This design was run with a modified .lib file in place of the original IHP SG13G2 PDK's. Gate delays, capacitances and power were changed (see the excerpt below), so these are not the results of the original IHP SG13G2. The PDK's .lef, .gds and wire RC files are unchanged.

<file path="src/rtl/sys_console.sv">
// sys_console: turns print/halt syscalls into an ASCII byte stream on a valid/ready interface.
// Integers are converted LSB-first onto a digit stack, then emitted MSB-first.
module sys_console #(
  parameter int SIGNED = 1
) (
  input  logic        i_clk,
  input  logic        i_rst,
  input  logic        i_sys,
  input  logic [31:0] i_num,
  input  logic [31:0] i_op1,
  output logic        o_busy,
  output logic        o_valid,
  output logic [7:0]  o_data,
  input  logic        i_ready,
  output logic        o_halt
);
  typedef enum logic [2:0] {IDLE, CONV, SIGN, EMIT, CHAR, HALT} state_t;
  state_t      state_q, state_d;
  logic [31:0] m_q, m_d, quo;
  logic [3:0]  rem;
  logic        neg_q, neg_d, neg_in, xfer;
  logic [39:0] stk_q, stk_d;
  logic [3:0]  cnt_q, cnt_d;
  logic [7:0]  chr_q, chr_d, data_q, data_d;
  logic        valid_q, valid_d, busy_q, busy_d, halt_q, halt_d;

  assign quo    = m_q / 32'd10;
  assign rem    = 4'(m_q % 32'd10);
  assign neg_in = (SIGNED != 0) && i_op1[31];
  assign xfer   = valid_q && i_ready;

  // Stack is a nibble shift register: push shifts left, so [3:0] is always the top (MSB digit).
  always_comb begin
    state_d = state_q;
    m_d     = m_q;
    neg_d   = neg_q;
    stk_d   = stk_q;
    cnt_d   = cnt_q;
    chr_d   = chr_q;
    unique case (state_q)
      IDLE: if (i_sys) begin
        if (i_num == 32'd2) begin
          m_d     = neg_in ? -i_op1 : i_op1;
          neg_d   = neg_in;
          cnt_d   = 4'd0;
          state_d = CONV;
        end else if (i_num == 32'd3) begin
          chr_d   = i_op1[7:0];
          state_d = CHAR;
        end else if (i_num == 32'd0) begin
          state_d = HALT;
        end
      end
      CONV: begin
        stk_d   = {stk_q[35:0], rem};
        cnt_d   = cnt_q + 4'd1;
        m_d     = quo;
        state_d = (quo != 32'd0) ? CONV : neg_q ? SIGN : EMIT;
      end
      SIGN: state_d = xfer ? EMIT : SIGN;
      EMIT: if (xfer) begin
        stk_d   = {4'h0, stk_q[39:4]};
        cnt_d   = cnt_q - 4'd1;
        state_d = (cnt_q == 4'd1) ? IDLE : EMIT;
      end
      CHAR: state_d = xfer ? IDLE : CHAR;
      default: state_d = state_q;
    endcase
    busy_d  = state_d != IDLE;
    halt_d  = state_d == HALT;
    valid_d = (state_d == SIGN) || (state_d == EMIT) || (state_d == CHAR);
    data_d  = (state_d == SIGN) ? 8'h2D :
              (state_d == EMIT) ? 8'h30 + {4'h0, stk_d[3:0]} :
              (state_d == CHAR) ? chr_d : 8'h00;
  end

  always_ff @(posedge i_clk or posedge i_rst) begin
    if (i_rst) begin
      state_q <= IDLE;
      m_q     <= '0;
      neg_q   <= 1'b0;
      stk_q   <= '0;
      cnt_q   <= '0;
      chr_q   <= '0;
      data_q  <= '0;
      valid_q <= 1'b0;
      busy_q  <= 1'b0;
      halt_q  <= 1'b0;
    end else begin
      state_q <= state_d;
      m_q     <= m_d;
      neg_q   <= neg_d;
      stk_q   <= stk_d;
      cnt_q   <= cnt_d;
      chr_q   <= chr_d;
      data_q  <= data_d;
      valid_q <= valid_d;
      busy_q  <= busy_d;
      halt_q  <= halt_d;
    end
  end

  assign o_busy  = busy_q;
  assign o_valid = valid_q;
  assign o_data  = data_q;
  assign o_halt  = halt_q;
endmodule

</file>
<file path="config.mk">
export PLATFORM = ihp-sg13g2
export DESIGN_NAME = sys_console
export DESIGN_NICKNAME = d
export VERILOG_FILES = /design/src/rtl/sys_console.sv
export SDC_FILE = /design/constraint.sdc
export NUM_CORES = 1
export LEC_CHECK = 0
export BUFFER_PORTS_ARGS = -buffer_cell sg13g2_buf_2
export CAP_MARGIN = 20
export CORE_ASPECT_RATIO = 1.25
export CORE_MARGIN = 24
export CORE_UTILIZATION = 63
export DETAILED_ROUTE_END_ITERATION = 8
export LIB_FILES = /design/modified/sg13g2_stdcell_typ_1p20V_25C.lib
export PLACE_DENSITY = 0.83
export SLEW_MARGIN = 20
export SYNTH_ARGS = -nofsm -noshare
export SYNTH_HDL_FRONTEND = slang
export SYNTH_SLANG_ARGS = --single-unit
</file>
<file path="constraint.sdc">
create_clock -name i_clk -period 6.8 [get_ports i_clk]
set_input_delay 0.34 -clock i_clk [delete_from_list [all_inputs] [get_ports i_clk]]
set_output_delay 0.34 -clock i_clk [all_outputs]
set_load 0.03 [all_outputs]
</file>
<file path="ihp-sg13g2_excerpts/config.mk">
# From ihp-sg13g2/config.mk (excerpt)
# The design's config.mk overrides what is set with ?=.
export DONT_USE_CELLS += \
sg13g2_lgcp_1 \
sg13g2_sighold \
sg13g2_slgcp_1 \
sg13g2_dfrbp_2
export MIN_ROUTING_LAYER    ?= Metal2
export MAX_ROUTING_LAYER    ?= Metal5
</file>
<file path="ihp-sg13g2_excerpts/tech.lef">
# From ihp-sg13g2/lef/sg13g2_tech.lef (excerpt)
LAYER Metal1
  TYPE ROUTING ;
  DIRECTION HORIZONTAL ;
  PITCH 0.42 ;
  WIDTH 0.16 ;
END Metal1
LAYER Metal2
  TYPE ROUTING ;
  DIRECTION VERTICAL ;
  PITCH 0.48 ;
  WIDTH 0.20 ;
END Metal2
LAYER Metal3
  TYPE ROUTING ;
  DIRECTION HORIZONTAL ;
  PITCH 0.42 ;
  WIDTH 0.20 ;
END Metal3
LAYER Metal4
  TYPE ROUTING ;
  DIRECTION VERTICAL ;
  PITCH 0.48 ;
  WIDTH 0.20 ;
END Metal4
LAYER Metal5
  TYPE ROUTING ;
  DIRECTION HORIZONTAL ;
  PITCH 0.42 ;
  WIDTH 0.20 ;
END Metal5
# From ihp-sg13g2/lef/sg13g2_stdcell.lef (excerpt)
SITE CoreSite
  CLASS CORE ;
  SIZE 0.48 BY 3.78 ;
END CoreSite
</file>
<file path="ihp-sg13g2_excerpts/setRC.tcl">
# From ihp-sg13g2/setRC.tcl (excerpt)
# Resistance in kohm and capacitance in pF, per um of wire. Final timing uses extracted values instead.
set_layer_rc -layer Metal2 -resistance 2.53519E-03 -capacitance 1.69121E-04
set_layer_rc -layer Metal3 -resistance 1.54329E-03 -capacitance 1.82832E-04
set_layer_rc -layer Metal4 -resistance 6.31424E-04 -capacitance 1.66454E-04
set_layer_rc -layer Metal5 -resistance 6.84051E-04 -capacitance 8.57431E-05
set_wire_rc -signal -resistance 2.07259E-03 -capacitance 1.73072E-04
set_wire_rc -clock -resistance 2.48603E-03 -capacitance 1.44812E-04
</file>
<file path="ihp-sg13g2_excerpts/modified/cells.lib">
/* Modified .lib (not the original IHP SG13G2 values) */
/* Excerpt of the modified library that the flow read. Cells: for some kinds of gate, the type with
   the most instances after synthesis of the first run. It also covers part of the worst setup path
   after synthesis of the first run. Delay tables are given for some arcs of that path, cut to the
   rows and columns near its slews and loads. Of an arc's conditions, only those that set its delay
   on the path are kept. Further tables are examples, with their first few index points only.
   Everything else is left out. */
/* /design/modified/sg13g2_stdcell_typ_1p20V_25C.lib (modified) */
library (sg13g2_stdcell_typ_1p20V_25C) {
  delay_model : table_lookup;
  capacitive_load_unit (1,pf);
  leakage_power_unit : "1pW";
  time_unit : "1ns";
  voltage_unit : "1V";
  input_threshold_pct_fall : 50;
  input_threshold_pct_rise : 50;
  nom_voltage : 1.2;
  output_threshold_pct_fall : 50;
  output_threshold_pct_rise : 50;
  slew_lower_threshold_pct_fall : 20;
  slew_lower_threshold_pct_rise : 20;
  slew_upper_threshold_pct_fall : 80;
  slew_upper_threshold_pct_rise : 80;
  power_lut_template (POWER_7x7ds1) {
    variable_1 : input_transition_time;
    variable_2 : total_output_net_capacitance;
  }
  lu_table_template (TIMING_DELAY_7x7ds1) {
    variable_1 : input_net_transition;
    variable_2 : total_output_net_capacitance;
  }
  power_lut_template (passive_POWER_7x1ds1) {
    variable_1 : input_transition_time;
  }
  cell (sg13g2_a21o_1) {
    area : 12.7008;
    pin (X) {
      direction : "output";
      function : "((A1*A2)+B1)";
      timing () {
        related_pin : "A2";
        timing_sense : positive_unate;
        timing_type : combinational;
        when : "!B1";
        cell_fall (TIMING_DELAY_7x7ds1) {
          index_1 ("0.0186, 0.0966, 0.174");
          index_2 ("0.001, 0.0234, 0.039");
          values ( \
            "0.0874811, 0.143579, 0.175055", \
            "0.114669, 0.17134, 0.202762", \
            "0.133591, 0.191458, 0.223139" \
          );
        }
      }
    }
    pin (A1) {
      direction : "input";
      capacitance : 0.00293499;
    }
    pin (A2) {
      direction : "input";
      capacitance : 0.00303193;
    }
    pin (B1) {
      direction : "input";
      capacitance : 0.00284216;
    }
  }
  cell (sg13g2_a21oi_1) {
    area : 9.072;
    cell_leakage_power : 62.9624;
    pin (Y) {
      direction : "output";
      function : "!((A1*A2)+B1)";
    }
    pin (A1) {
      direction : "input";
      capacitance : 0.00325503;
    }
    pin (A2) {
      direction : "input";
      capacitance : 0.00329345;
    }
    pin (B1) {
      direction : "input";
      capacitance : 0.00310855;
    }
  }
  cell (sg13g2_and2_1) {
    area : 9.072;
    cell_leakage_power : 116.969;
    pin (X) {
      direction : "output";
      function : "(A*B)";
    }
    pin (A) {
      direction : "input";
      capacitance : 0.0033816;
    }
    pin (B) {
      direction : "input";
      capacitance : 0.00337304;
    }
  }
  cell (sg13g2_and4_1) {
    area : 14.5152;
    pin (X) {
      direction : "output";
      function : "(A*B*C*D)";
      timing () {
        related_pin : "B";
        timing_sense : positive_unate;
        timing_type : combinational;
        cell_rise (TIMING_DELAY_7x7ds1) {
          index_1 ("0.0186, 0.0966, 0.174");
          index_2 ("0.001, 0.0234, 0.039");
          values ( \
            "0.119928, 0.198149, 0.240417", \
            "0.147623, 0.226112, 0.268824", \
            "0.169726, 0.249589, 0.292474" \
          );
        }
      }
    }
    pin (A) {
      direction : "input";
      capacitance : 0.00315179;
    }
    pin (B) {
      direction : "input";
      capacitance : 0.0033194;
    }
    pin (C) {
      direction : "input";
      capacitance : 0.00331328;
    }
    pin (D) {
      direction : "input";
      capacitance : 0.00332387;
    }
  }
  cell (sg13g2_buf_1) {
    area : 7.2576;
    cell_leakage_power : 86.0473;
    pin (X) {
      direction : "output";
      function : "A";
    }
    pin (A) {
      direction : "input";
      capacitance : 0.00255763;
    }
  }
  cell (sg13g2_buf_2) {
    area : 9.072;
    pin (X) {
      direction : "output";
      function : "A";
      timing () {
        related_pin : "A";
        timing_sense : positive_unate;
        timing_type : combinational;
        cell_fall (TIMING_DELAY_7x7ds1) {
          index_1 ("0.0186, 0.0966");
          index_2 ("0.001, 0.0468");
          values ( \
            "0.0415124, 0.0833462", \
            "0.0661835, 0.108901" \
          );
        }
      }
    }
    pin (A) {
      direction : "input";
      capacitance : 0.00295976;
    }
  }
  cell (sg13g2_dfrbpq_1) {
    area : 48.9888;
    cell_leakage_power : 525.831;
    pin (Q) {
      direction : "output";
      function : "IQ";
      timing () {
        related_pin : "CLK";
        timing_sense : non_unate;
        timing_type : rising_edge;
        cell_rise (TIMING_DELAY_7x7ds1) {
          index_1 ("0.0186, 0.0966, 0.174");
          index_2 ("0.001, 0.0234");
          values ( \
            "0.106292, 0.150658", \
            "0.13184, 0.176597", \
            "0.149295, 0.19397" \
          );
        }
      }
    }
    pin (CLK) {
      direction : "input";
      capacitance : 0.00404373;
      internal_power () {
        rise_power (passive_POWER_7x1ds1) {
          index_1 ("0.0186, 0.0966");
          values ( \
            "0.00983165, 0.00948784" \
          );
        }
      }
    }
    pin (D) {
      direction : "input";
      capacitance : 0.00207265;
    }
    pin (RESET_B) {
      direction : "input";
      capacitance : 0.00742652;
    }
    ff (IQ,IQN) {
      clear : "RESET_B'";
      clocked_on : "CLK";
      next_state : "D";
    }
  }
  cell (sg13g2_inv_1) {
    area : 5.4432;
    cell_leakage_power : 30.8716;
    pin (Y) {
      direction : "output";
      function : "!(A)";
      timing () {
        related_pin : "A";
        timing_sense : negative_unate;
        timing_type : combinational;
        cell_rise (TIMING_DELAY_7x7ds1) {
          index_1 ("0.0186, 0.0966, 0.174");
          index_2 ("0.001, 0.0234, 0.039");
          values ( \
            "0.0197421, 0.081501, 0.123012", \
            "0.0382401, 0.122284, 0.165448", \
            "0.0474809, 0.154589, 0.202788" \
          );
        }
      }
    }
    pin (A) {
      direction : "input";
      capacitance : 0.0029248;
    }
  }
  cell (sg13g2_mux2_1) {
    area : 18.144;
    cell_leakage_power : 224.168;
    pin (X) {
      direction : "output";
      function : "(!S*A0)+(S*A1)";
      timing () {
        related_pin : "S";
        timing_sense : negative_unate;
        timing_type : combinational;
        when : "(A0 * !A1)";
        cell_fall (TIMING_DELAY_7x7ds1) {
          index_1 ("0.0186, 0.0966, 0.174");
          index_2 ("0.001, 0.0234, 0.039");
          values ( \
            "0.106727, 0.157607, 0.185424", \
            "0.132434, 0.183258, 0.211169", \
            "0.148815, 0.199548, 0.227574" \
          );
        }
      }
    }
    pin (A0) {
      direction : "input";
      capacitance : 0.00414302;
    }
    pin (A1) {
      direction : "input";
      capacitance : 0.00429807;
    }
    pin (S) {
      direction : "input";
      capacitance : 0.00752496;
    }
  }
  cell (sg13g2_nand2_1) {
    area : 7.2576;
    cell_leakage_power : 72.3086;
    pin (Y) {
      direction : "output";
      function : "!(A*B)";
      timing () {
        related_pin : "A";
        timing_sense : negative_unate;
        timing_type : combinational;
        cell_rise (TIMING_DELAY_7x7ds1) {
          index_1 ("0.0186, 0.0966, 0.174");
          index_2 ("0.001, 0.0234, 0.039");
          values ( \
            "0.0152211, 0.0581964, 0.0871643", \
            "0.0292828, 0.0867737, 0.116775", \
            "0.0363001, 0.109416, 0.143001" \
          );
        }
      }
    }
    pin (A) {
      direction : "input";
      capacitance : 0.00389601;
    }
    pin (B) {
      direction : "input";
      capacitance : 0.00402046;
    }
  }
  cell (sg13g2_nor2_1) {
    area : 7.2576;
    cell_leakage_power : 56.388;
    pin (Y) {
      direction : "output";
      function : "!(A+B)";
      internal_power () {
        related_pin : "B";
        rise_power (POWER_7x7ds1) {
          index_1 ("0.0186, 0.0966");
          index_2 ("0.001, 0.0234, 0.039");
          values ( \
            "0.00176056, 0.00208986, 0.00209184", \
            "0.00169482, 0.00189022, 0.00191822" \
          );
        }
      }
    }
    pin (A) {
      direction : "input";
      capacitance : 0.00370963;
    }
    pin (B) {
      direction : "input";
      capacitance : 0.00356125;
    }
  }
  cell (sg13g2_nor3_1) {
    area : 9.072;
    pin (Y) {
      direction : "output";
      function : "!(A+B+C)";
      timing () {
        related_pin : "A";
        timing_sense : negative_unate;
        timing_type : combinational;
        cell_fall (TIMING_DELAY_7x7ds1) {
          index_1 ("0.0966, 0.174");
          index_2 ("0.001, 0.0234");
          values ( \
            "0.0643162, 0.136984", \
            "0.0844549, 0.176346" \
          );
        }
      }
    }
    pin (A) {
      direction : "input";
      capacitance : 0.0036734;
    }
    pin (B) {
      direction : "input";
      capacitance : 0.00368716;
    }
    pin (C) {
      direction : "input";
      capacitance : 0.00353649;
    }
  }
  cell (sg13g2_o21ai_1) {
    area : 9.072;
    cell_leakage_power : 113.976;
    pin (Y) {
      direction : "output";
      function : "!((A1+A2)*B1)";
      timing () {
        related_pin : "A1";
        timing_sense : negative_unate;
        timing_type : combinational;
        cell_rise (TIMING_DELAY_7x7ds1) {
          index_1 ("0.0186, 0.0966");
          index_2 ("0.001, 0.0234");
          values ( \
            "0.0614942, 0.205737", \
            "0.0877204, 0.235549" \
          );
        }
      }
      internal_power () {
        related_pin : "B1";
        rise_power (POWER_7x7ds1) {
          index_1 ("0.0186, 0.0966, 0.174");
          index_2 ("0.001, 0.0234");
          values ( \
            "0.00127734, 0.0016647", \
            "0.00116167, 0.00148667", \
            "0.0012735, 0.00137757" \
          );
        }
      }
    }
    pin (A1) {
      direction : "input";
      capacitance : 0.00498989;
    }
    pin (A2) {
      direction : "input";
      capacitance : 0.00494409;
    }
    pin (B1) {
      direction : "input";
      capacitance : 0.00475025;
    }
  }
  cell (sg13g2_or2_1) {
    area : 9.072;
    cell_leakage_power : 56.2985;
    pin (X) {
      direction : "output";
      function : "(A+B)";
      timing () {
        related_pin : "A";
        timing_sense : positive_unate;
        timing_type : combinational;
        cell_rise (TIMING_DELAY_7x7ds1) {
          index_1 ("0.174, 0.3294");
          index_2 ("0.001, 0.0234");
          values ( \
            "0.131597, 0.207048", \
            "0.170451, 0.248025" \
          );
        }
      }
    }
    pin (A) {
      direction : "input";
      capacitance : 0.00367844;
    }
    pin (B) {
      direction : "input";
      capacitance : 0.00342271;
    }
  }
  cell (sg13g2_xnor2_1) {
    area : 14.5152;
    cell_leakage_power : 183.081;
    pin (Y) {
      direction : "output";
      function : "!(A^B)";
      timing () {
        related_pin : "A";
        timing_sense : non_unate;
        timing_type : combinational;
        cell_rise (TIMING_DELAY_7x7ds1) {
          index_1 ("0.0186, 0.0966");
          index_2 ("0.001, 0.0234, 0.039");
          values ( \
            "0.0549401, 0.188279, 0.27911", \
            "0.0827572, 0.220769, 0.311968" \
          );
        }
      }
    }
    pin (A) {
      direction : "input";
      capacitance : 0.00730833;
    }
    pin (B) {
      direction : "input";
      capacitance : 0.0066148;
    }
  }
}
</file>
(results with the modified .lib)
# Yosys cells after proc, flatten, opt, wreduce, memory -nomap -nowiden
# Index checks and enable logic that the tools add are counted.
# classes
addsub	4
div	2
eq_ne	14
n_mux	28
n_reduce_logical	14
# ops
cell	n
$mux 32	3
$pmux 40 s2	1
$eq 32x2->1 const B	2
$pmux 32 s2	1
$mux 8	7
$mux 40	1
$div 32x4->32 const B	1
$logic_not 32->1	1
$mod 32x4->32 const B	1
$neg 32->32	1
$reduce_bool 32->1	1
$mux 3	6
$pmux 3 s5	1
$eq 3x2->1 const B	4
$mux 4	3
$pmux 4 s3	1
$eq 3x3->1 const B	3
$add 6x4->7 const A	1
$ne 2x2->1 const B	3
$reduce_and 3->1	2
$reduce_bool 3->1	2
$add 4x1->4 const B	1
$eq 4x1->1 const B	1
$mux 2	2
9 further kinds	12
# totals
register_bits	99
input_bits	68
out_inout_bits	11
elab_cells	73

# Longest topological paths before layout
# Gate-level depths: netlist of the first run.
# logic_depth
word_depth	10
mapped_depth	52
ltp_nobuf	36

# Worst setup path after synthesis of the first run
# OpenSTA, ideal clock, no wires.
# synth_timing
path_type	reg-to-reg
start	register m_q[31]
end	register data_q[2] (netlist: o_data[2])
setup_ns	0.089
arrival_ns	5.607
t_required_ns	6.711
setup_slack_ns	1.104
path_stages_with_launch	44
n_path_buf	8
period_less_slack_ns	5.696
cell_sequence	dfrbpq_1 nor2b_2 nor2_1 a221oi_1 or2_1 and4_1 or4_1 nor2_2 or4_2 buf_8 a221oi_1 or2_1 nand2_2 nor4_1 nor4_2 nand3_1 buf_2 mux2_1 (+8 left out) mux2_1 nand4_1 a21oi_2 nand2b_1 o21ai_1 a22oi_1 buf_2 and2_1 a221oi_1 and2_1 buf_8 mux2_1 a221oi_1 nor4_1 a21o_1 buf_4 a221oi_1 nor3_1
# synth_between
elab_chain_cells	8
elab_cells_between_ends	13
cone_classes	add/sub: 1; div: 2; eq/ne: 3; mux: 6; reduce/logical: 1
# synth_rtl
item	line_no	rtl
start: declaration	19	logic [31:0] m_q, m_d, quo;
start signal: assignment	91	m_q <= m_d;
$div 32x4->32	27	assign quo = m_q / 32'd10;
$reduce_bool 32->1	58	state_d = (quo != 32'd0) ? CONV : neg_q ? SIGN : EMIT;
$mux 2	58	
$pmux 3 s5	40	unique case (state_q)
$eq 3x3->1	74	(state_d == CHAR) ? chr_d : 8'h00;
$mux 8	74	
$mux 8	73	(state_d == EMIT) ? 8'h30 + {4'h0, stk_d[3:0]} :
$mux 8 (*)	72	data_d = (state_d == SIGN) ? 8'h2D :
via data_d[2]	24	logic [7:0] chr_q, chr_d, data_q, data_d;
end signal: assignment	96	data_q <= data_d;
end: declaration	24	
# Mark *: on every way through the listed nets, which the timed path passes. The rest lies on a longest branch.
# A chain may end at the register's enable or synchronous reset.

# Final worst setup path of the first run
# layout_timing
start	register m_q[29]
end	register data_q[3] (netlist: o_data[3])
# The elaborated chain is that of the path after synthesis.

# Cells and area after synthesis of the first run, for the excerpt's cell types
# synth_cells_by_type
cell_type	n	total_area_um2
o21ai_1	173	1569.5
nor2_1	122	885.4
nand2_1	114	827.4
buf_1	103	747.5
dfrbpq_1	99	4849.9
a21oi_1	81	734.8
inv_1	78	424.6
nor3_1	60	544.3
a21o_1	41	520.7
xnor2_1	36	522.5
mux2_1	32	580.6
and2_1	25	226.8
buf_2	21	190.5
or2_1	15	136.1
and4_1	10	145.2
other types (25)	411	4956.1
all cells	1421	17861.9

# Slew, load and delay along the worst setup path after synthesis of the first run
# OpenSTA, ideal clock, no wires.
# synth_path_start
path_type	reg-to-reg
launch_clk_at_ns	0.0000
# synth_arcs
cell_type	arc	edges	input_transition_ns	load_pF	cell_delay_ns
dfrbpq_1	CLK to Q	rise to rise	0.0000	0.0108	0.1195
nor2b_2	B_N to Y	rise to rise	0.0371	0.0206	0.1588
nor2_1	A to Y	rise to fall	0.1116	0.0062	0.0783
a221oi_1	B1 to Y	fall to rise	0.0516	0.0139	0.1942
or2_1	A to X	rise to rise	0.2097	0.0136	0.1834
and4_1	B to X	rise to rise	0.0778	0.0076	0.1640
or4_1	B to X	rise to rise	0.0533	0.0182	0.1544
nor2_2	B to Y	rise to fall	0.0964	0.0112	0.0662
or4_2	A to X	fall to fall	0.0433	0.0233	0.3261
buf_8	A to X	fall to fall	0.0968	0.0360	0.0767
a221oi_1	A1 to Y	fall to rise	0.0214	0.0072	0.1417
or2_1	B to X	rise to rise	0.1382	0.0152	0.1571
(+20 left out)	n/a	n/a	n/a	n/a	n/a
buf_2	A to X	fall to fall	0.0569	0.0208	0.0719
and2_1	A to X	fall to fall	0.0308	0.0032	0.0631
a221oi_1	B2 to Y	fall to rise	0.0210	0.0149	0.2018
and2_1	B to X	rise to rise	0.2195	0.0098	0.1504
buf_8	A to X	rise to rise	0.0534	0.0411	0.0602
mux2_1	S to X	rise to fall	0.0239	0.0032	0.1135
a221oi_1	B2 to Y	fall to rise	0.0280	0.0197	0.2416
nor4_1	B to Y	rise to fall	0.2707	0.0030	0.1180
a21o_1	A2 to X	fall to fall	0.0790	0.0040	0.1161
buf_4	A to X	fall to fall	0.0269	0.0240	0.0560
a221oi_1	B2 to Y	fall to rise	0.0227	0.0104	0.1678
nor3_1	A to Y	rise to fall	0.1734	0.0021	0.0888
# synth_capture
arrival_ns	5.6068
t_required_ns	6.7110
setup_slack_ns	1.1042

(results with the modified .lib)
==> run metrics, run 1 <==
Cell Area, Synth approximately 0.018 mm2; cell type of the slowest stage on the worst timing path nor4_2; crit path max fanout 8; max_slew headroom between 80% and 90%; iteration count of the initial detailed-routing pass 7; initial core utilization roughly 64%; CTS Hold Bufs 0; leading cell types in the layout, fill and taps excluded buf_1, o21ai_1, nor2_1; most common cell after layout, fill and taps aside buf_1; Worst-Skew Late Latency 0.21 ns; Max Freq 154.3 MHz; Startpoint Class register; cell count after synthesis around 1400; number of hold-slack violations in the final timing report 0; number of setup violations in the final report 0; initial detailed-routing violation count around 900; wire length of the first global-routing pass around 66 mm; endpoint of the worst register-to-register path o_data[3]; area after detailed placement ~0.019 mm2; tap cells 0; routed wire length approximately 42 mm; start of the worst register-to-register path m_q[29]; violated checks max-fanout violations; via count of the first global-routing pass 10489; final design instance area without fill 0.01979 mm2; required time of the critical path 6.91 ns; Cell Count Post-Placement around 1500; TritonCTS clock tree built; Final period util around 95%; average detailed-routed wire length per instance between 20 and 30 um; synthesized area per cell 12.57 um2; Critical Path End Type register; half-perimeter wire length of the detailed placement result between 30 and 40 mm; gr ovfl total 0; number of antenna violations at the first check in global routing 0; R2R setup slack between 0.3 and 0.4 ns; delay contributed by the slowest stage of the critical path between 0.2 and 0.25 ns; Slew Limit Fails 0; cell repeated most along the worst path buf_1; buffer levels on the longest clock path 2; std cell rows slightly below 50; DRC violations left 0; clock transition time at the flip-flop clock pins of the worst setup and hold paths around 0.020 ns; maxcap violations 0; Floorplan Core Area 0.02783 mm2; Net Count, Synth roughly 1500; die area roughly 0.047 mm2; timing startpoint of the critical path m_q[29]; worst reg-to-reg path cell count 46; count of antenna diodes in the layout 0; number of warnings printed during yosys synthesis 1; pins over their fanout limit 1; final layout net count 1639; critical path type reg -> reg; library cells used by synthesis 40; routed wl Metal3 17.11 mm; clock root buffer master buf_8; Clock H-tree levels 4; total area of sequential cells between 0.004 and 0.005 mm2; via total after detailed routing between 10000 and 15000; Critical Path End o_data[3]; Clock Sinks 99; Seq cells post-synth 99; Die Y ~240 um; arrival time of the worst setup path 6.60 ns; fin crit period about 6.5 ns; Metal4 WL post-DR between 4 and 5 mm; Port Buf Inserts between 70 and 80; area of the multi-input gates 0.01144 mm2; run status complete, but fails checks; io pins 79; number of buffers created by CTS 17; GRT Util Overall between 10% and 20%; relative area change from synthesis to final layout 10.76%; Main synth FF type dfrbpq_1; Filler cells ~1400; hold crit path type reg -> reg; number of cells in the finished layout apart from fillers about 1600; pin count of the biggest net entering global routing 17; DRT Metal2 WL around 20 mm; via count normalized by instance count between 7 and 8; Final Wtd Congestion around 0.6; number of routed nets with antenna violations 0; transition time at the pin with the least slew margin around 0.44 ns; floorplan die width 198.6 um; largest clock skew in the final design 0.006284 ns; share of post-route cells with drive strength above 1 about a tenth; Seq/Total Area, Yosys 27.15%
cells by family (layout without fill, tap and decap cells):
family	count (synthesis)	after routing	synth area share (%)
compound gates	437	437	25.90
flops	99	99	27.15
mux	32	32	3.251
xor+xnor	46	46	3.738
buf+inv	216	377	9.203
simple gates	591	591	30.76
through the flow:
step / hold slack (ns) / TNS [ns] / setup WS (ns) / util, %
after floorplan: 0.1871 / 0 / 1.104 / -
after global placement: 0.1993 / 0 / 0.3204 / 66.54
after detailed placement: 0.2019 / 0 / 0.06393 / 66.54
after CTS: 0.2048 / 0 / 0.1097 / 69.95
after global routing: 0.2218 / -0.3984 / -0.07805 / 71.10
final: 0.2023 / 0 / 0.3176 / 71.10
worst max-delay path: cells and delay by family (launching register included):
kind                   cells  cell delay [ns]
AO/OA/AOI/OAI             11             1.77
multiplexers               1             0.14
buffers and inverters     11             1.17
AND/OR/NAND/NOR           23             3.14
flip-flops                 1             0.17
area by class of cell:
| class | instances | area share, % |
|---|---|---|
| flip-flops and latches | 99 | 24.51 |
| repair buffers | 268 | 10.73 |
| clock buffers | 30 | 4.741 |
| inverters | 79 | 2.182 |
| multi-input cells | 1106 | 57.84 |
registers in the layout (all words and copies together), names as in the netlist:
register  flops
stk_q        40
m_q          32
chr_q         8
o_data        8
cnt_q         4
state_q       3
neg_q         1
o_busy        1
o_halt        1
o_valid       1
cells in the mapped netlist (all sizes together) (35+ instances only):
master	count	area, um2
o21ai	173	1569
nand4	35	381.0
a21o	41	520.7
nor3	68	675.0
nand2	116	849.1
dfrbpq	99	4850
nand3	56	508.0
nor2	128	950.7
xnor2	36	522.5
a221oi	67	972.5
buf	137	1212
a22oi	71	770.3
inv	79	431.8
nor4	41	533.4
a21oi	85	792.9
how the worst min path moves through the flow:
stage / endpoint / slack (ns) / startpoint / cells past startpoint
2_1_floorplan: cnt_q[3] / 0.19 / cnt_q[3] / 1
5_1_grt: cnt_q[3] / 0.22 / cnt_q[3] / 1
3_5_place_dp: cnt_q[3] / 0.20 / cnt_q[3] / 1
4_1_cts: cnt_q[3] / 0.20 / cnt_q[3] / 1
6_report: cnt_q[3] / 0.20 / cnt_q[3] / 1
3_3_place_gp: cnt_q[3] / 0.20 / cnt_q[3] / 1
repair_timing:
item,4_1_cts,5_1_grt
endpoints found under the setup margin,2,16
hold endpoints to repair,0,0
setup buffers,0,32
pin swaps,0,16
resized for setup,1,10
layer usage:
layer	GRT usage, %	share of wire, %
Metal4	0.8393	11
Metal3	16.52	41
Metal2	30.88	48
Metal5	0	0.14
Power of run 1 is left out: the tool's default activity adds up to more than one toggle a clock period on the data nets, which glitch-free logic cannot reach.
==> run 2, diff against run 1 <==
--- a/config.mk
+++ b/config.mk
@@ -7,7 +7,7 @@
 export LEC_CHECK = 0
 export BUFFER_PORTS_ARGS = -buffer_cell sg13g2_buf_2
 export CAP_MARGIN = 20
-export CORE_ASPECT_RATIO = 1.25
+export CORE_ASPECT_RATIO = 2
 export CORE_MARGIN = 24
 export CORE_UTILIZATION = 63
 export DETAILED_ROUTE_END_ITERATION = 8
(results with the modified .lib)
==> run 2 against run 1 <==
The flow still finishes with violations (max-fanout violations). Clock skew is 0.0023 ns higher. Global-route usage grew 0.28 points. Setup slack better by 0.040 ns. Via count increased by 1.9%. Maximum frequency up 0.62%. Final area rose by 0.13%. Die area up 1.9%. Flip-flop and latch count did not move. Count of clock-buffer cells in the layout did not move. Hold slack better by 0.0025 ns. Sequential share of layout area is essentially flat. Non-clock buffer count increased by 1.
==> run metrics, run 2 (synthesis gave the netlist of run 1 again) <==
run status complete, but fails checks; violated checks max-fanout violations; arrival time of the worst setup path 6.54 ns (-0.06 ns); crit path max fanout 8 (unchanged); Clock Sinks 99 (unchanged); cell type of the slowest stage on the worst timing path or4_2; final design instance area without fill 0.01981 mm2 (+0.13%); number of hold-slack violations in the final timing report 0 (unchanged); buffer levels on the longest clock path 2 (unchanged); io pins 79 (unchanged); Largest register FFs 40 (unchanged); Die Y 286.1 um (+21%); initial core utilization 64.03% (-0.16 points); fin crit period 6.443 ns (-0.03969 ns); Final Wtd Congestion 0.5804 (-3.1%); share of post-route cells with drive strength above 1 11.37% (+0.69 points); iteration count of the initial detailed-routing pass 5 (-2); most common cell after layout, fill and taps aside o21ai_1; total area of sequential cells 0.004850 mm2 (unchanged); average detailed-routed wire length per instance 27.64 um (+4.2%); die area 0.04781 mm2 (+1.9%); family of cells with the greatest summed delay on the critical path simple AND/OR/NAND/NOR gates; register with the most flip-flops stk_q; clock transition time at the flip-flop clock pins of the worst setup and hold paths 0.02 ns (about the same); max_slew headroom 73.82% (-8.5 points); gr ovfl total 0 (unchanged); Slew Limit Fails 0 (unchanged); GRT Util Overall 11.90% (+0.28 points); wire length of the first global-routing pass 67.69 mm (+2.5%); CTS Hold Bufs 0 (unchanged); maxcap violations 0 (unchanged); Setup TNS 0 ns (unchanged); Clock H-tree levels 4 (unchanged); Floorplan Core Area 0.02790 mm2 (+0.25%); initial detailed-routing violation count 1398 (+56%); largest clock skew in the final design 0.008631 ns (+0.002347 ns); via count of the first global-routing pass 10401 (-0.84%); relative area change from synthesis to final layout 10.90%; clock root buffer master buf_8; Filler cells 1417 (+0.85%); floorplan die width 167.1 um (-16%); Port Buf Inserts 78 (unchanged); tap cells 0 (unchanged); Final period util 94.75% (-0.58 points); via count normalized by instance count 7.474 (+1.8%); required time of the critical path 6.90 ns (about the same); transition time at the pin with the least slew margin 0.6564 ns (+0.2135 ns); Worst-Skew Late Latency 0.21 ns (about the same); pins over their fanout limit 1 (unchanged); half-perimeter wire length of the detailed placement result 34.89 mm (+8.0%); cell repeated most along the worst path buf_1; number of antenna violations at the first check in global routing 0 (unchanged); number of routed nets with antenna violations 0 (unchanged); leading cell types in the layout, fill and taps excluded o21ai_1, buf_1, nor2_1; final layout net count 1640 (+0.061%); pin count of the biggest net entering global routing 17 (unchanged); delay contributed by the slowest stage of the critical path 0.35 ns (+0.11 ns); Startpoint Class register; via total after detailed routing 11831 (+1.9%); std cell rows 62 (+27%); hold crit path type reg -> reg; number of buffers created by CTS 17 (unchanged); DRC violations left 0 (unchanged); Critical Path End Type register; critical path type reg -> reg; TritonCTS clock tree built; area of the multi-input gates 0.01145 mm2 (about the same); area after detailed placement 0.01848 mm2 (-0.21%); Max Freq 155.2 MHz (+0.62%); number of setup violations in the final report 0 (unchanged); count of antenna diodes in the layout 0 (unchanged); Top Registers stk_q: 40 flops, m_q: 32 flops; worst path bufs/invs 9 (-2); routed wire length 43.75 mm (+4.3%)
[run 2: worst paths after layout]
path | slack, ns | from | depth (start not counted) | to
worst max register to register | 0.36 | m_q[30] | 44 | o_data[2]
max in group asynchronous | 5.70 | i_rst | 6 | m_q[6]
worst min register to register | 0.20 | cnt_q[3] | 1 | cnt_q[3]
worst min-delay path | 0.20 | cnt_q[3] | 1 | cnt_q[3]
min in group asynchronous | 0.40 | i_rst | 2 | stk_q[24]
worst max-delay path | 0.36 | m_q[30] | 44 | o_data[2]
[run 2: metrics by stage]
step	hold WS, ns	worst slack, ns	std cells	util (%)
detailed placement	0.2010	-0.09377	1515	66.23
global placement	0.2017	0.1592	1515	66.23
floorplan	0.1871	1.104	1421	-
global route	0.2209	-0.03712	1583	71.01
CTS	0.2047	0.03520	1545	69.71
finish	0.2048	0.3573	1583	71.01
[run 2: cell type report]
class | count | share of cell area, %
Timing Repair Buffer | 269 | 10.82
Inverter | 79 | 2.180
Clock buffer | 30 | 4.735
Sequential cell | 99 | 24.48
Multi-Input combinational cell | 1106 | 57.79
[run 2: metal layers]
| metal | global-route usage, % | wire (um) |
|---|---|---|
| Metal3 | 13.62 | 14720 |
| Metal5 | 0 | 21 |
| Metal4 | 2.225 | 7136 |
| Metal2 | 34.66 | 21870 |
[run 2: repair_timing]
item / CTS / global route
setup buffers: 0 / 38
hold endpoints to repair: 0 / 0
gates resized for setup: 4 / 8
pin swaps: 0 / 22
endpoints found under the setup margin: 10 / 18
Power of run 2 is left out for the same reason.
==> run 3, diff against run 2 <==
--- a/config.mk
+++ b/config.mk
@@ -5,14 +5,16 @@
 export SDC_FILE = /design/constraint.sdc
 export NUM_CORES = 1
 export LEC_CHECK = 0
+export ABC_AREA = 1
 export BUFFER_PORTS_ARGS = -buffer_cell sg13g2_buf_2
 export CAP_MARGIN = 20
 export CORE_ASPECT_RATIO = 2
 export CORE_MARGIN = 24
-export CORE_UTILIZATION = 63
+export CORE_UTILIZATION = 62
+export CTS_BUF_LIST = sg13g2_buf_4 sg13g2_buf_8
 export DETAILED_ROUTE_END_ITERATION = 8
 export LIB_FILES = /design/modified/sg13g2_stdcell_typ_1p20V_25C.lib
-export PLACE_DENSITY = 0.83
+export PLACE_DENSITY = 0.84
 export SLEW_MARGIN = 20
 export SYNTH_ARGS = -nofsm -noshare
 export SYNTH_HDL_FRONTEND = slang
(results with the modified .lib)
==> run 3 against run 2 <==
Largest cell class unchanged. Synthesized cell count down 24%. First-iteration DRC count down 54%. The flow finishes with violations (max-fanout violations, negative setup slack). Via count down 31%. Setup slack worse by 0.61 ns. Wire length down 32%. Highest routed layer unchanged. Sequential share of layout area up 6.3 points. Hold slack better by 0.0064 ns.
==> run metrics, run 3 <==
delay contributed by the slowest stage of the critical path 0.18 ns (-0.17 ns); initial core utilization 63.57% (-0.46 points); half-perimeter wire length of the detailed placement result 21.41 mm (-39%); Clock H-tree levels 4 (unchanged); final worst slack -0.2559 ns (-0.6132 ns); Seq cells post-synth 99 (unchanged); Largest register FFs 40 (unchanged); cell repeated most along the worst path nand2_2; GRT Util Overall 9.751% (-2.2 points); clock root buffer master buf_8; wire length of the first global-routing pass 42.90 mm (-37%); Final Hold Slack 0.2112 ns (+0.006449 ns); largest clock skew in the final design 0.007640 ns (-0.0009913 ns); Startpoint Class register; count of antenna diodes in the layout 0 (unchanged); final layout net count 1413 (-14%); Cell Area, Synth 0.01296 mm2 (-27%); number of buffers created by CTS 17 (unchanged); violated checks max-fanout violations, negative setup slack; Main synth FF type dfrbpq_1; most common cell after layout, fill and taps aside nand2_1; most frequently used cell type in the post-synthesis netlist nand2_1; floorplan die width 150.2 um (-10%); maxcap violations 0 (unchanged); pins over their fanout limit 1 (unchanged); Final Wtd Congestion 0.5654 (-2.6%); io pins 79 (unchanged); std cell rows 53 (-15%); Clock Sinks 99 (unchanged); DRC violations left 0 (unchanged); top area cells in the synthesized netlist dfrbpq_1, nand2_1, nand3_1; share of post-route cells with drive strength above 1 20.13% (+8.8 points); max_slew headroom 86.33% (+13 points); number of hold-slack violations in the final timing report 0 (unchanged); Max Freq 141.7 MHz (-8.7%); leading cell types in the layout, fill and taps excluded nand2_1, buf_1, nand3_1; clock transition time at the flip-flop clock pins of the worst setup and hold paths 0.03 ns (about the same); Port Buf Inserts 78 (unchanged); buffer levels on the longest clock path 2 (unchanged); required time of the critical path 6.88 ns (-0.02 ns); Seq/Total Area, Yosys 37.42% (+10 points); core occupancy in the finished layout 77.43% (+6.4 points); Metal4 WL post-DR 3.252 mm (-54%); register with the most flip-flops stk_q; pin count of the biggest net entering global routing 17 (unchanged); synthesized area per cell 12.01 um2 (-4.5%); iteration count of the initial detailed-routing pass 5 (unchanged); DRT Metal2 WL 15.87 mm (-27%); crit path max fanout 8 (unchanged); Die Y 252.5 um (-12%); routed wl Metal3 10.44 mm (-29%); tap cells 0 (unchanged); library cells used by synthesis 25 (-38%); Net Count, Synth 1147 (-23%); fin crit period 7.056 ns (+0.6132 ns); Worst-Skew Late Latency 0.16 ns (-0.05 ns); via count of the first global-routing pass 6879 (-34%); routed wire length 29.59 mm (-32%); initial detailed-routing violation count 647 (-54%); arrival time of the worst setup path 7.13 ns (+0.59 ns); via total after detailed routing 8184 (-31%); Top Registers stk_q: 40 flops, m_q: 32 flops; cell type of the slowest stage on the worst timing path or2_1; transition time at the pin with the least slew margin 0.3427 ns (-0.3137 ns); cell type with the largest total area after synthesis dfrbpq_1; number of routed nets with antenna violations 0 (unchanged); relative area change from synthesis to final layout 21.80%; critical path type reg -> reg; number of warnings printed during yosys synthesis 1 (unchanged); via count normalized by instance count 6.035 (-19%); gr ovfl total 0 (unchanged); run status complete, but fails checks; number of antenna violations at the first check in global routing 0 (unchanged); Final period util 103.8% (+9.0 points); number of setup violations in the final report 16 (+16); minimum setup slack after placement -0.2281 ns (-0.1343 ns); cell count after synthesis 1079 (-24%); average detailed-routed wire length per instance 21.82 um (-21%); synth cell count leaders nand2_1, nand3_1, inv_1; TritonCTS clock tree built; Floorplan Core Area 0.02039 mm2 (-27%); Slew Limit Fails 0 (unchanged); hold crit path type reg -> reg; die area 0.03793 mm2 (-21%); share of the synthesized area in the top cell type 37.42% (+10 points); Critical Path End Type register; unrepaired setup endpoints after global routing yes
-- run 3: final cells by class --
cell class              count  area [um2]
multi-input cells         800        7221
clock buffers              30       589.7
repair buffers            277        2244
flip-flops and latches     99        4854
fillers                   938        4601
inverters                 150       876.4
-- run 3: timing repair --
action,in CTS,in global routing
cloned,0,0
hold buffers,0,0
gates resized for setup,2,64
pin swaps,7,80
setup endpoints to repair,15,19
hold endpoints to repair,0,0
setup buffers,51,99
-- run 3: kinds of logic after synthesis --
kind of cell | count (synthesis) | synth area share (%)
AOI/OAI and AO/OA | 108 | 8.062
xor gates and xnor gates | 12 | 1.344
and+or+nand+nor | 680 | 44.93
buffers and inverters | 180 | 8.246
DFF | 99 | 37.42
-- run 3: metal layers --
metal   vias up  part of all wire (%)  track usage [%]
Metal1     4116                     -                -
Metal2     3587                    54            27.06
Metal3      473                    35            12.21
Metal4        8                    11            1.292
Metal5        -                 0.078                0
-- run 3: worst paths after layout --
kind | start | end | slack [ns] | cells after the start
setup / recovery | m_q[29] | o_data[2] | -0.26 | 102
hold / removal | stk_q[39] | stk_q[39] | 0.21 | 2
setup reg to reg | m_q[29] | o_data[2] | -0.26 | 102
hold reg to reg | stk_q[39] | stk_q[39] | 0.21 | 2
max in group asynchronous | i_rst | o_data[3] | 5.52 | 7
min in group asynchronous | i_rst | stk_q[31] | 0.45 | 2
-- run 3: through the flow --
step | instances | TNS, ns | cell area, um2
floorplan | 1079 | 0 | 12960
global placement | 1181 | -0.1692 | 13840
detailed placement | 1181 | -2.440 | 13840
CTS | 1262 | 0 | 14830
global route | 1356 | -11.61 | 15790
finish | 1356 | -3.012 | 15790
-- run 3: worst max-delay path, delay by kind of cell, from the launching register on --
family,cells,cell delay [ns]
and+or+nand+nor,77,5.13
AOI/OAI and AO/OA,5,0.53
buffers and inverters,20,1.16
DFF,1,0.14
Power of run 3 is left out for the same reason.
